===== src/rtl/mc_ctrl_pkg.sv =====
// Shared constants for the multi-cycle MIPS control unit: opcodes, state codes
// and datapath control encodings.
package mc_ctrl_pkg;

    localparam logic [5:0] OP_RTYPE = 6'b000000;
    localparam logic [5:0] OP_LW    = 6'b100011;
    localparam logic [5:0] OP_SW    = 6'b101011;
    localparam logic [5:0] OP_BEQ   = 6'b000100;
    localparam logic [5:0] OP_ADDI  = 6'b001000;
    localparam logic [5:0] OP_J     = 6'b000010;

    typedef enum logic [3:0] {
        S_FETCH  = 4'd0,
        S_DECODE = 4'd1,
        S_MEMADR = 4'd2,
        S_MEMRD  = 4'd3,
        S_MEMWB  = 4'd4,
        S_MEMWR  = 4'd5,
        S_EXEC   = 4'd6,
        S_RWB    = 4'd7,
        S_BRANCH = 4'd8,
        S_JUMP   = 4'd9,
        S_ADDIEX = 4'd10,
        S_ADDIWB = 4'd11
    } state_t;

    localparam logic [1:0] ALUOP_ADD   = 2'b00;
    localparam logic [1:0] ALUOP_SUB   = 2'b01;
    localparam logic [1:0] ALUOP_FUNCT = 2'b10;

    localparam logic [1:0] SRCB_B     = 2'b00;
    localparam logic [1:0] SRCB_FOUR  = 2'b01;
    localparam logic [1:0] SRCB_IMM   = 2'b10;
    localparam logic [1:0] SRCB_IMMSH = 2'b11;

    localparam logic [1:0] PCSRC_ALU    = 2'b00;
    localparam logic [1:0] PCSRC_ALUOUT = 2'b01;
    localparam logic [1:0] PCSRC_JUMP   = 2'b10;

    typedef struct packed {
        logic       pcWriteCond;
        logic       pcWrite;
        logic       iorD;
        logic       memRead;
        logic       memWrite;
        logic       memToReg;
        logic       irWrite;
        logic [1:0] pcSource;
        logic [1:0] aluOp;
        logic [1:0] aluSrcB;
        logic       aluSrcA;
        logic       regWrite;
        logic       regDst;
    } ctrl_t;

endpackage


===== src/rtl/mc_ctrl_decode.sv =====
// Combinational state -> control-word decoder. Optional addi states are
// present only when MC_FSM_ADDI_EN is defined.
module mc_ctrl_decode
    import mc_ctrl_pkg::*;
(
    input  logic [3:0] i_state,
    output ctrl_t      o_ctrl
);

    // Every field not driven for a state stays 0; codes 12-15 decode to all zeros.
    always_comb begin
        o_ctrl = '0;
        case (i_state)
            S_FETCH: begin
                o_ctrl.memRead = 1'b1;
                o_ctrl.irWrite = 1'b1;
                o_ctrl.pcWrite = 1'b1;
                o_ctrl.aluSrcB = SRCB_FOUR;
            end
            S_DECODE: begin
                o_ctrl.aluSrcB = SRCB_IMMSH;
                o_ctrl.aluOp   = ALUOP_ADD;
            end
            S_MEMADR: begin
                o_ctrl.aluSrcA = 1'b1;
                o_ctrl.aluSrcB = SRCB_IMM;
            end
            S_MEMRD: begin
                o_ctrl.memRead = 1'b1;
                o_ctrl.iorD    = 1'b1;
            end
            S_MEMWB: begin
                o_ctrl.regWrite = 1'b1;
                o_ctrl.memToReg = 1'b1;
            end
            S_MEMWR: begin
                o_ctrl.memWrite = 1'b1;
                o_ctrl.iorD     = 1'b1;
            end
            S_EXEC: begin
                o_ctrl.aluSrcA = 1'b1;
                o_ctrl.aluSrcB = SRCB_B;
                o_ctrl.aluOp   = ALUOP_FUNCT;
            end
            S_RWB: begin
                o_ctrl.regWrite = 1'b1;
                o_ctrl.regDst   = 1'b1;
            end
            S_BRANCH: begin
                o_ctrl.aluSrcA     = 1'b1;
                o_ctrl.aluSrcB     = SRCB_B;
                o_ctrl.aluOp       = ALUOP_SUB;
                o_ctrl.pcWriteCond = 1'b1;
                o_ctrl.pcSource    = PCSRC_ALUOUT;
            end
            S_JUMP: begin
                o_ctrl.pcWrite  = 1'b1;
                o_ctrl.pcSource = PCSRC_JUMP;
            end
`ifdef MC_FSM_ADDI_EN
            S_ADDIEX: begin
                o_ctrl.aluSrcA = 1'b1;
                o_ctrl.aluSrcB = SRCB_IMM;
                o_ctrl.aluOp   = ALUOP_ADD;
            end
            S_ADDIWB: begin
                o_ctrl.regWrite = 1'b1;
            end
`endif
            default: o_ctrl = '0;
        endcase
    end

endmodule


===== src/rtl/mc_ctrl_fsm.sv =====
// Multi-cycle MIPS main control FSM: state register, next-state logic and the
// control decoder. Define MC_FSM_ADDI_EN to add the addi execute/write-back states.
module mc_ctrl_fsm
    import mc_ctrl_pkg::*;
(
    input  logic       i_clk,
    input  logic       i_rst,
    input  logic [5:0] i_op,
    output logic [3:0] cur_state,
    output logic [3:0] next_state,
    output logic       PCWriteCond,
    output logic       PCWrite,
    output logic       IorD,
    output logic       MemRead,
    output logic       MemWrite,
    output logic       MemtoReg,
    output logic       IRWrite,
    output logic [1:0] PCSource,
    output logic [1:0] ALUOp,
    output logic [1:0] ALUSrcB,
    output logic       ALUSrcA,
    output logic       RegWrite,
    output logic       RegDst
);

    state_t r_state;
    state_t w_next;
    ctrl_t  w_ctrl;

    // The opcode only steers the sequence in DECODE and MEMADR.
    always_comb begin
        w_next = S_FETCH;
        case (r_state)
            S_FETCH: w_next = S_DECODE;
            S_DECODE: begin
                case (i_op)
                    OP_LW, OP_SW: w_next = S_MEMADR;
                    OP_RTYPE:     w_next = S_EXEC;
                    OP_BEQ:       w_next = S_BRANCH;
                    OP_J:         w_next = S_JUMP;
`ifdef MC_FSM_ADDI_EN
                    OP_ADDI:      w_next = S_ADDIEX;
`endif
                    default:      w_next = S_FETCH;
                endcase
            end
            S_MEMADR: begin
                case (i_op)
                    OP_LW:   w_next = S_MEMRD;
                    OP_SW:   w_next = S_MEMWR;
                    default: w_next = S_FETCH;
                endcase
            end
            S_MEMRD: w_next = S_MEMWB;
            S_EXEC:  w_next = S_RWB;
`ifdef MC_FSM_ADDI_EN
            S_ADDIEX: w_next = S_ADDIWB;
`endif
            default: w_next = S_FETCH;
        endcase
    end

    always_ff @(posedge i_clk or posedge i_rst) begin
        if (i_rst) begin
            r_state <= S_FETCH;
        end else begin
            r_state <= w_next;
        end
    end

    mc_ctrl_decode u_decode (
        .i_state (r_state),
        .o_ctrl  (w_ctrl)
    );

    assign cur_state   = r_state;
    assign next_state  = w_next;
    assign PCWriteCond = w_ctrl.pcWriteCond;
    assign PCWrite     = w_ctrl.pcWrite;
    assign IorD        = w_ctrl.iorD;
    assign MemRead     = w_ctrl.memRead;
    assign MemWrite    = w_ctrl.memWrite;
    assign MemtoReg    = w_ctrl.memToReg;
    assign IRWrite     = w_ctrl.irWrite;
    assign PCSource    = w_ctrl.pcSource;
    assign ALUOp       = w_ctrl.aluOp;
    assign ALUSrcB     = w_ctrl.aluSrcB;
    assign ALUSrcA     = w_ctrl.aluSrcA;
    assign RegWrite    = w_ctrl.regWrite;
    assign RegDst      = w_ctrl.regDst;

endmodule


===== config.mk =====
export PLATFORM = ihp-sg13g2
export DESIGN_NAME = mc_ctrl_fsm
export DESIGN_NICKNAME = d
export VERILOG_FILES = /design/src/rtl/mc_ctrl_pkg.sv /design/src/rtl/mc_ctrl_decode.sv /design/src/rtl/mc_ctrl_fsm.sv
export SDC_FILE = /design/constraint.sdc
export NUM_CORES = 1
export LEC_CHECK = 0
export CAP_MARGIN = 20
export CORE_AREA = 18 18 81 84
export DETAILED_ROUTE_END_ITERATION = 7
export DIE_AREA = 0 0 99 102
export DONT_BUFFER_PORTS = 1
export SYNTH_ARGS = -nofsm -noshare
export SYNTH_HDL_FRONTEND = slang
export SYNTH_HIERARCHICAL = 1
export SYNTH_SLANG_ARGS = --single-unit

===== constraint.sdc =====
create_clock -name i_clk -period 1.7 [get_ports i_clk]
set_input_delay 0.085 -clock i_clk [delete_from_list [all_inputs] [get_ports i_clk]]
set_output_delay 0.085 -clock i_clk [all_outputs]
set_load 0.01 [all_outputs]

==> metrics.txt, run 1 <==
Worst Path Required=1620 ps; detailed-route DRC error count=0; port buffer count=0; hold endpoint=cur_state[3]; leakage=0.202 uW; cts hold-fix bufs=0; finished layout cell area=800 sq um; net count after synthesis=70; Reg-to-Reg Start=cur_state[0]; critical path class=register to primary output; Critical Path Start=cur_state[0]; Hold Path Cell Cnt=1; Area growth syn-to-layout=-2.65%; period utilization=64.7%; mapped cell area=822 sq um; max FFs per register=4; Worst Skew=1.51 ps; max-fanout violation count=0; post-cts gate resize count=0; minimum clock period=1100 ps; Metal3 WL=1220 um; Setup crit end kind=primary output; simple-gate portion of the synthesized area=47.0%; Peak Freq=909 MHz; RSZ-0062 raised after global routing=false; Worst Min Path Start=i_op[4]; CTS tree=done; largest net degree at the start of global routing=9; vias in the first global route=456; first-pass iteration count of the detailed router=4; sequential share of the synthesized area=23.8%; gpl congestion=0.550; Max Slew Vio Count=0; final hold violations=0; n_diodes=0; YS warnings=4; synthesized area per cell=13.3 sq um; fraction of layout cells with a size suffix above 1=16.9%; Fin Hold WS=54.9 ps; vias per cell=6.86; Clock Sink Count=4; placed cell count=62; nets=75; die height=102 um; CTS Buffer Depth=2; largest family of logic cells by synthesized area=simple AND/OR/NAND/NOR gates; max cap viols=0; Metal4 WL post-DR=21 um; setup_tns=0 ps; FF+latch count, synth=4; Placed Area=773 sq um; Syn Inst Count=62; R2R depth=3; # Post-CTS Setup Buffers=0; post-synthesis compound-gate area fraction=5.96%; Synth Flop Type=dfrbpq_1; well tap count=0; outcome=finished, final reports clean; final setup vio count=0; wl on Metal2=795 um; Power Dens Cells=487 mW/mm^2; first-pass GRT wire length=3220 um; DR WL/cell=31.3 um; GRT Overall Usage=3.00%; Die ar.=0.0101 sq mm; reg2reg setup slack=650 ps; XOR/XNOR Fraction of Synth Area=8.83%; Worst Path Max Fanout=8; most frequent cells in the layout=nor3_1 (11), inv_1 (6), buf_1 (5); worst slew pin tran=320 ps; CTS Buf Count=3; clk root buf=buf_2; Max VDD drop=6.32 mV; antenna violations before repair=0; Critical R2R Capture=cur_state[3]; mux cell area share after synthesis=0%; Congestion Overflow GR=0; via count=446; Reg clk slew, reported paths=30 ps; worst hold path class=input pin to register; DR iter-0 viols=41; Core ar.=0.00401 sq mm; Slew headroom=87.2%; FP Rows=17; non-filler instance count after layout=65; H-tree depth=1; total I/O pin count=32; Initial Util=20.5%; Post-DP HPWL=1750 um; Yosys cell types=24; CP Data Arrival Time=1020 ps; WL final=2030 um; post-route ant nets=0; commonest non-fill, non-tap cell in the layout=nor3_1; DIE WIDTH=99 um; Worst-Skew Late Latency=130 ps; startpoint class of the critical path=register
-- power by group --
part           switching, uW  internal [uW]  total, uW
logic                    108           55.7        163
clock network           21.8           34.3       56.3
registers               22.9            147        170
total                    152            237        390
-- routing by layer --
metal | track usage (%) | share of wire [%] | vias up
Metal5 | 0 | 0 | -
Metal4 | 0 | 1.0 | 0
Metal3 | 6.24 | 60 | 10
Metal2 | 5.64 | 39 | 215
Metal1 | - | - | 221
-- worst max-delay path, stage by stage, from the launching register on --
cell	delay [ps]
dfrbpq_1	260
buf_1	190
nor3_2	260
or2_1	170
-- cell families (layout without fill, tap and decap cells) --
family                    Yosys count  count (layout)
AOI/OAI and AO/OA                   5               5
xor gates and xnor gates            5               5
buffers and inverters              11              14
DFF                                 4               4
and+or+nand+nor                    37              37
-- worst max-delay path by stage --
stage | endpoint | slack, ps | depth (start not counted)
2_1_floorplan | cur_state[3] | 820 | 3
3_5_place_dp | cur_state[3] | 650 | 3
3_3_place_gp | cur_state[3] | 690 | 3
4_1_cts | ALUSrcB[1] | 580 | 4
5_1_grt | ALUSrcB[1] | 480 | 4
6_report | ALUSrcA | 600 | 3
-- synthesized netlist by cell type (all sizes together) (2+ instances only) --
library cell	count	area share, %
buf	5	10
dfrbpq	4	24
inv	6	4.0
nand2	3	3.1
nand2b	3	4.6
nand3	2	2.2
nand4	3	4.0
nor2	5	4.9
nor3	14	18
nor4	2	2.6
o21ai	4	4.4
xnor2	2	3.5
xor2	3	5.3
-- layout make-up --
class / count / area [sq um]
fill: 294 / 3210
multi-input combinational: 47 / 508
clock buffer: 3 / 27.2
sequential: 4 / 196
timing repair buffer: 5 / 36.3
inverter: 6 / 32.7
-- stage by stage --
step	util, %	power (uW)	setup slack [ps]
6_report	20.0	390	599
3_3_place_gp	19.3	327	691
2_1_floorplan	-	320	818
3_5_place_dp	19.3	334	645
5_1_grt	20.0	425	476
4_1_cts	20.0	392	579
No activity file was read; power rests on OpenSTA's default activity.
==> inputs of run 2 (changes only) <==
clock period = 1 ns   (was 1.7 ns; I/O delays follow)
==> run 2 against run 1 <==
Compared with the run above: the run now ends with negative setup slack unresolved; clock-buffer cell count is the same; worst setup slack lost 610 ps; combinational power increased by 110%; non-clock buffer count grew 11; sequential power is 66% higher; final area grew 14%; flip-flop and latch count unchanged; wire length grew 4.2%; final cell count rose by 17%; hold slack better by 10 ps; clock power up 71%; critical path type unchanged; largest cell class unchanged; highest routed layer is now Metal3.
==> metrics.txt, run 2 (synthesis results as in run 1) <==
RSZ-0062 raised after global routing=true; R2R depth=5; Core ar.=0.00401 sq mm; Hold Path Cell Cnt=2; vias per cell=6.00; CTS Buffer Depth=2; final setup vio count=1; GRT Overall Usage=2.93%; fraction of layout cells with a size suffix above 1=23.7%; max cap viols=0; CTS Buf Count=3; port buffer count=0; Post-DP HPWL=1790 um; combined flip-flop and latch cell area=200 sq um; reg2reg setup slack=80 ps; # fillers=298; antenna violations before repair=0; die height=102 um; first-pass GRT wire length=3170 um; Slew headroom=88.9%; Worst Path Max Fanout=5; Initial Util=20.5%; failing checks=negative setup slack; minimum clock period=1010 ps; outcome=finished with violations; clk root buf=buf_2; CTS tree=done; max FFs per register=4; Clock Sink Count=4; H-tree depth=1; first-pass iteration count of the detailed router=4; largest net degree at the start of global routing=9; non-filler instance count after layout=76; WL final=2120 um; hold endpoint=cur_state[3]; leakage=0.194 uW; commonest non-fill, non-tap cell in the layout=buf_1; Area growth syn-to-layout=11.0%; CP Data Arrival Time=960 ps; DR iter-0 viols=39; DIE WIDTH=99 um; Reg clk slew, reported paths=30 ps; most frequent cells in the layout=buf_1 (12), nor3_1 (9), inv_1 (6), buf_2 (6), nor3_2 (5); Fin Hold WS=65.2 ps; worst slew pin tran=279 ps; Max VDD drop=6.27 mV; total I/O pin count=32; startpoint class of the critical path=register; Die ar.=0.0101 sq mm; max-fanout violation count=0; final worst slack=-13.4 ps; vias in the first global route=454; Reg-to-Reg Start=cur_state[0]; placed cell count=69; final hold violations=0; fin util=22.8%; Max Slew Vio Count=0; n_diodes=0; Worst Skew=0.990 ps; via count=456; post-route ant nets=0; Setup crit end kind=primary output; worst hold path class=input pin to register; Metal3 WL=1200 um; Worst-Skew Late Latency=130 ps; FP Rows=17; critical path class=register to primary output; Power Dens Cells=798 mW/mm^2; Congestion Overflow GR=0; well tap count=0; nets=86; period utilization=101%; detailed-route DRC error count=0; gpl congestion=0.558; Worst Path Required=950 ps; Metal4 WL post-DR=0 um; DR WL/cell=27.9 um; Critical R2R Capture=cur_state[0]; multi-input logic area=523 sq um; wl on Metal2=919 um; Worst Min Path Start=i_op[1]; Peak Freq=987 MHz
## run 2: report_power, final
group,internal [uW],switching (uW)
Sequential,255,27.9
Clock,58.4,37.9
Combinational,142,207
Total,455,273
## run 2: final cells by class
type                    instances  area share [%]
multi-input cells              47            57.3
flip-flops and latches          4            21.9
repair buffers                 16            14.3
inverters                       6            3.58
clock buffers                   3            2.98
## run 2: worst max path at each step
stage,startpoint,endpoint,cells past startpoint
floorplan,cur_state[0],cur_state[3],3
global placement,cur_state[0],next_state[0],5
detailed placement,cur_state[0],next_state[0],5
CTS,cur_state[0],next_state[0],5
global route,cur_state[0],next_state[0],5
finish,cur_state[0],next_state[0],5
## run 2: per-stage QoR
step                power [uW]  TNS, ps  area, sq um  setup WS, ps
floorplan                  544        0          822           118
global placement           588        0          827           100
detailed placement         596        0          827          85.6
CTS                        716    -4.43          884         -4.43
global route               790     -613          913         -80.2
finish                     728    -13.4          913         -13.4
## run 2: timing repair
item | 4_1_cts | 5_1_grt
endpoints found under the setup margin | 3 | 15
hold buffers | 1 | 0
gates resized for setup | 3 | 2
pin swaps | 0 | 1
hold endpoints to repair | 1 | 0
setup buffers | 1 | 3
## run 2: per-layer routing
| metal | global-route usage, % | vias up | part of all wire [%] |
|---|---|---|---|
| Metal1 | - | 245 | - |
| Metal5 | 0 | - | 0 |
| Metal4 | 0 | 0 | 0 |
| Metal3 | 5.83 | 0 | 57 |
| Metal2 | 5.83 | 211 | 43 |
## run 2: worst max-delay path: stages, from the launching register on
cell and delay, ps:
dfrbpq_2 220, nor2b_2 130, nand2_2 70, or4_1 230, o21ai_1 60, buf_2 120
==> inputs of run 3 (changes only) <==
ABC_AREA = 1   (was unset)
==> run 3 against run 2 <==
Compared with the run above: via count shrank 1.5%; critical path depth grew 1; worst setup slack gained 120 ps; the flow now finishes without violations; final cell count grew 20%; die area is the same; first-iteration DRC count shrank 38%; combinational power shrank 16%; fmax grew 13%; synthesized cell count grew 32%; highest routed layer unchanged.
==> metrics.txt, run 3 <==
Post-DP HPWL=1770 um; post-synthesis compound-gate area fraction=1.06%; Seq pwr share=41.3%; Worst Path Required=950 ps; minimum clock period=898 ps; cell internal pwr=412 uW; Worst Path Max Fanout=6; first-pass GRT wire length=3090 um; Setup crit end kind=primary output; nets=101; DR iter-0 viols=24; clk root buf=buf_2; XOR/XNOR Fraction of Synth Area=3.40%; worst slew pin tran=143 ps; Synth top cells by count=nand2_1 (21), inv_1 (15), nor2_1 (8); critical path class=register to primary output; final worst slack=102 ps; Sw Pwr=248 uW; Area growth syn-to-layout=9.57%; synth top area cells=dfrbpq_1 (23%), nand2_1 (18%), inv_1 (9.6%); Die ar.=0.0101 sq mm; Worst Skew=1.82 ps; detailed-route DRC error count=0; GRT Overall Usage=2.83%; RSZ-0062 raised after global routing=true; commonest non-fill, non-tap cell in the layout=nand2_1; crit-path cells=inv_1 -> nor4_2 -> inv_1 -> nor2b_1 -> nand2_1 -> buf_2; largest family of logic cells by synthesized area=simple AND/OR/NAND/NOR gates; Max VDD drop=7.56 mV; synthesized area per cell=10.4 sq um; gpl congestion=0.531; Comb pwr share=44.4%; simple-gate portion of the synthesized area=56.2%; Clock Power Share=14.3%; max FFs per register=4; Fin Hold WS=72.3 ps; wl on Metal2=1060 um; leakage=0.190 uW; mux cell area share after synthesis=0%; Core ar.=0.00401 sq mm; cell taking the most area after synthesis=dfrbpq_1; Clock Sink Count=4; CP dominant cell by count=inv_1; CTS Buf Count=3; CP Data Arrival Time=850 ps; YS warnings=4; max cap viols=0; net count after synthesis=90; Slew headroom=94.3%; antenna violations before repair=0; total I/O pin count=32; CTS Buffer Depth=2; most common cell in the netlist=nand2_1; critical path's largest stage delay=230 ps; Reg clk slew, reported paths=30 ps; startpoint class of the critical path=register; most frequent cells in the layout=nand2_1 (21), inv_1 (15), nor2_1 (8), nor2_2 (7), buf_2 (7); Yosys cell types=18; # Post-CTS Setup Buffers=0; FP Rows=17; final hold violations=0; Synth Flop Type=dfrbpq_1; via count=449; die height=102 um; Congestion Overflow GR=0; Peak Freq=1110 MHz; outcome=finished, final reports clean; sequential share of the synthesized area=23.0%; WL final=1970 um; Max Slew Vio Count=0; mapped cell area=853 sq um; fraction of layout cells with a size suffix above 1=29.7%; Metal3 WL=912 um; FF+latch count, synth=4; port buffer count=0; Worst-Skew Late Latency=130 ps; max-fanout violation count=0; Syn Inst Count=82; post-route ant nets=0; vias per cell=4.93; placed cell count=88; cts hold-fix bufs=0; well tap count=0; period utilization=89.8%; Initial Util=21.3%; CTS tree=done; vias in the first global route=474; n_diodes=0; Metal4 WL post-DR=0 um; slowest cell on the critical path=dfrbpq_2; largest net degree at the start of global routing=9; first-pass iteration count of the detailed router=2; non-filler instance count after layout=91; top routing layer in use=Metal3; DR WL/cell=21.7 um; pre-CTS setup slack=201 ps; post-synth top area share=23.0%; Sw Ratio=37.6%; H-tree depth=1; worst hold path class=input pin to register; DIE WIDTH=99 um; Power Dens Cells=707 mW/mm^2; final setup vio count=0
==> run 3: cell count changes after synthesis, moves of 3 or more <==
cell,previous run,this run
nor2_2,1,7
inv_1,6,15
o21ai_1,4,0
nand3_1,2,5
inv_2,0,3
nor3_1,11,2
buf_8,3,0
nor2b_1,0,4
nand2_1,2,21
nand4_1,3,0
nor2_1,4,8
==> run 3: cell families after synthesis <==
| kind of cell | after synthesis |
|---|---|
| buf+inv | 22 |
| flops | 4 |
| compound gates | 1 |
| simple gates | 53 |
| xor+xnor | 2 |
==> run 3: path summary, 6_finish.rpt <==
kind,from,to,slack [ps],cells after the start
max in group asynchronous,i_rst,cur_state[1],870,1
setup reg to reg,cur_state[2],cur_state[2],260,5
setup / recovery,cur_state[2],next_state[2],100,6
hold reg to reg,cur_state[1],cur_state[0],430,3
min in group asynchronous,i_rst,cur_state[2],110,1
hold / removal,i_op[1],cur_state[3],70,3
==> run 3: area by class of cell <==
class,count,area (sq um)
clock buffer,3,27.2
inverter,20,125
timing repair buffer,8,65.3
multi-input combinational,56,517
sequential,4,200
fill,312,3080
==> run 3: power by group through the flow <==
stage / Clock, uW / Combinational, uW / Sequential (uW)
finish: 94.6 / 293 / 273
global route: 106 / 327 / 274
CTS: 97.2 / 299 / 271
detailed placement: 0 / 298 / 273
global placement: 0 / 294 / 272
floorplan: 0 / 197 / 297
==> run 3: routing by layer <==
layer | GRT usage, % | vias to the layer above
Metal1 | - | 259
Metal2 | 7.24 | 190
Metal3 | 4.35 | 0
Metal4 | 0 | 0
Metal5 | 0 | -
==> run 3: repair_timing <==
action,4_1_cts,5_1_grt
endpoints found under the hold margin,0,0
setup endpoints to repair,0,6
gates resized for setup,0,3
==> run 3: worst max-delay path: cells and delay by family (launching register included) <==
| family | cells | cell delay (ps) |
|---|---|---|
| DFF | 1 | 230 |
| and+or+nand+nor | 3 | 280 |
| buffers and inverters | 3 | 210 |
==> run 3: per-stage QoR <==
step                total power, uW  cell area [sq um]  util, %  setup TNS [ps]
detailed placement              571                902     22.5               0
global placement                567                902     22.5               0
finish                          660                934     23.3               0
global route                    707                934     23.3          -0.336
CTS                             668                929     23.2               0
floorplan                       494                853        -               0
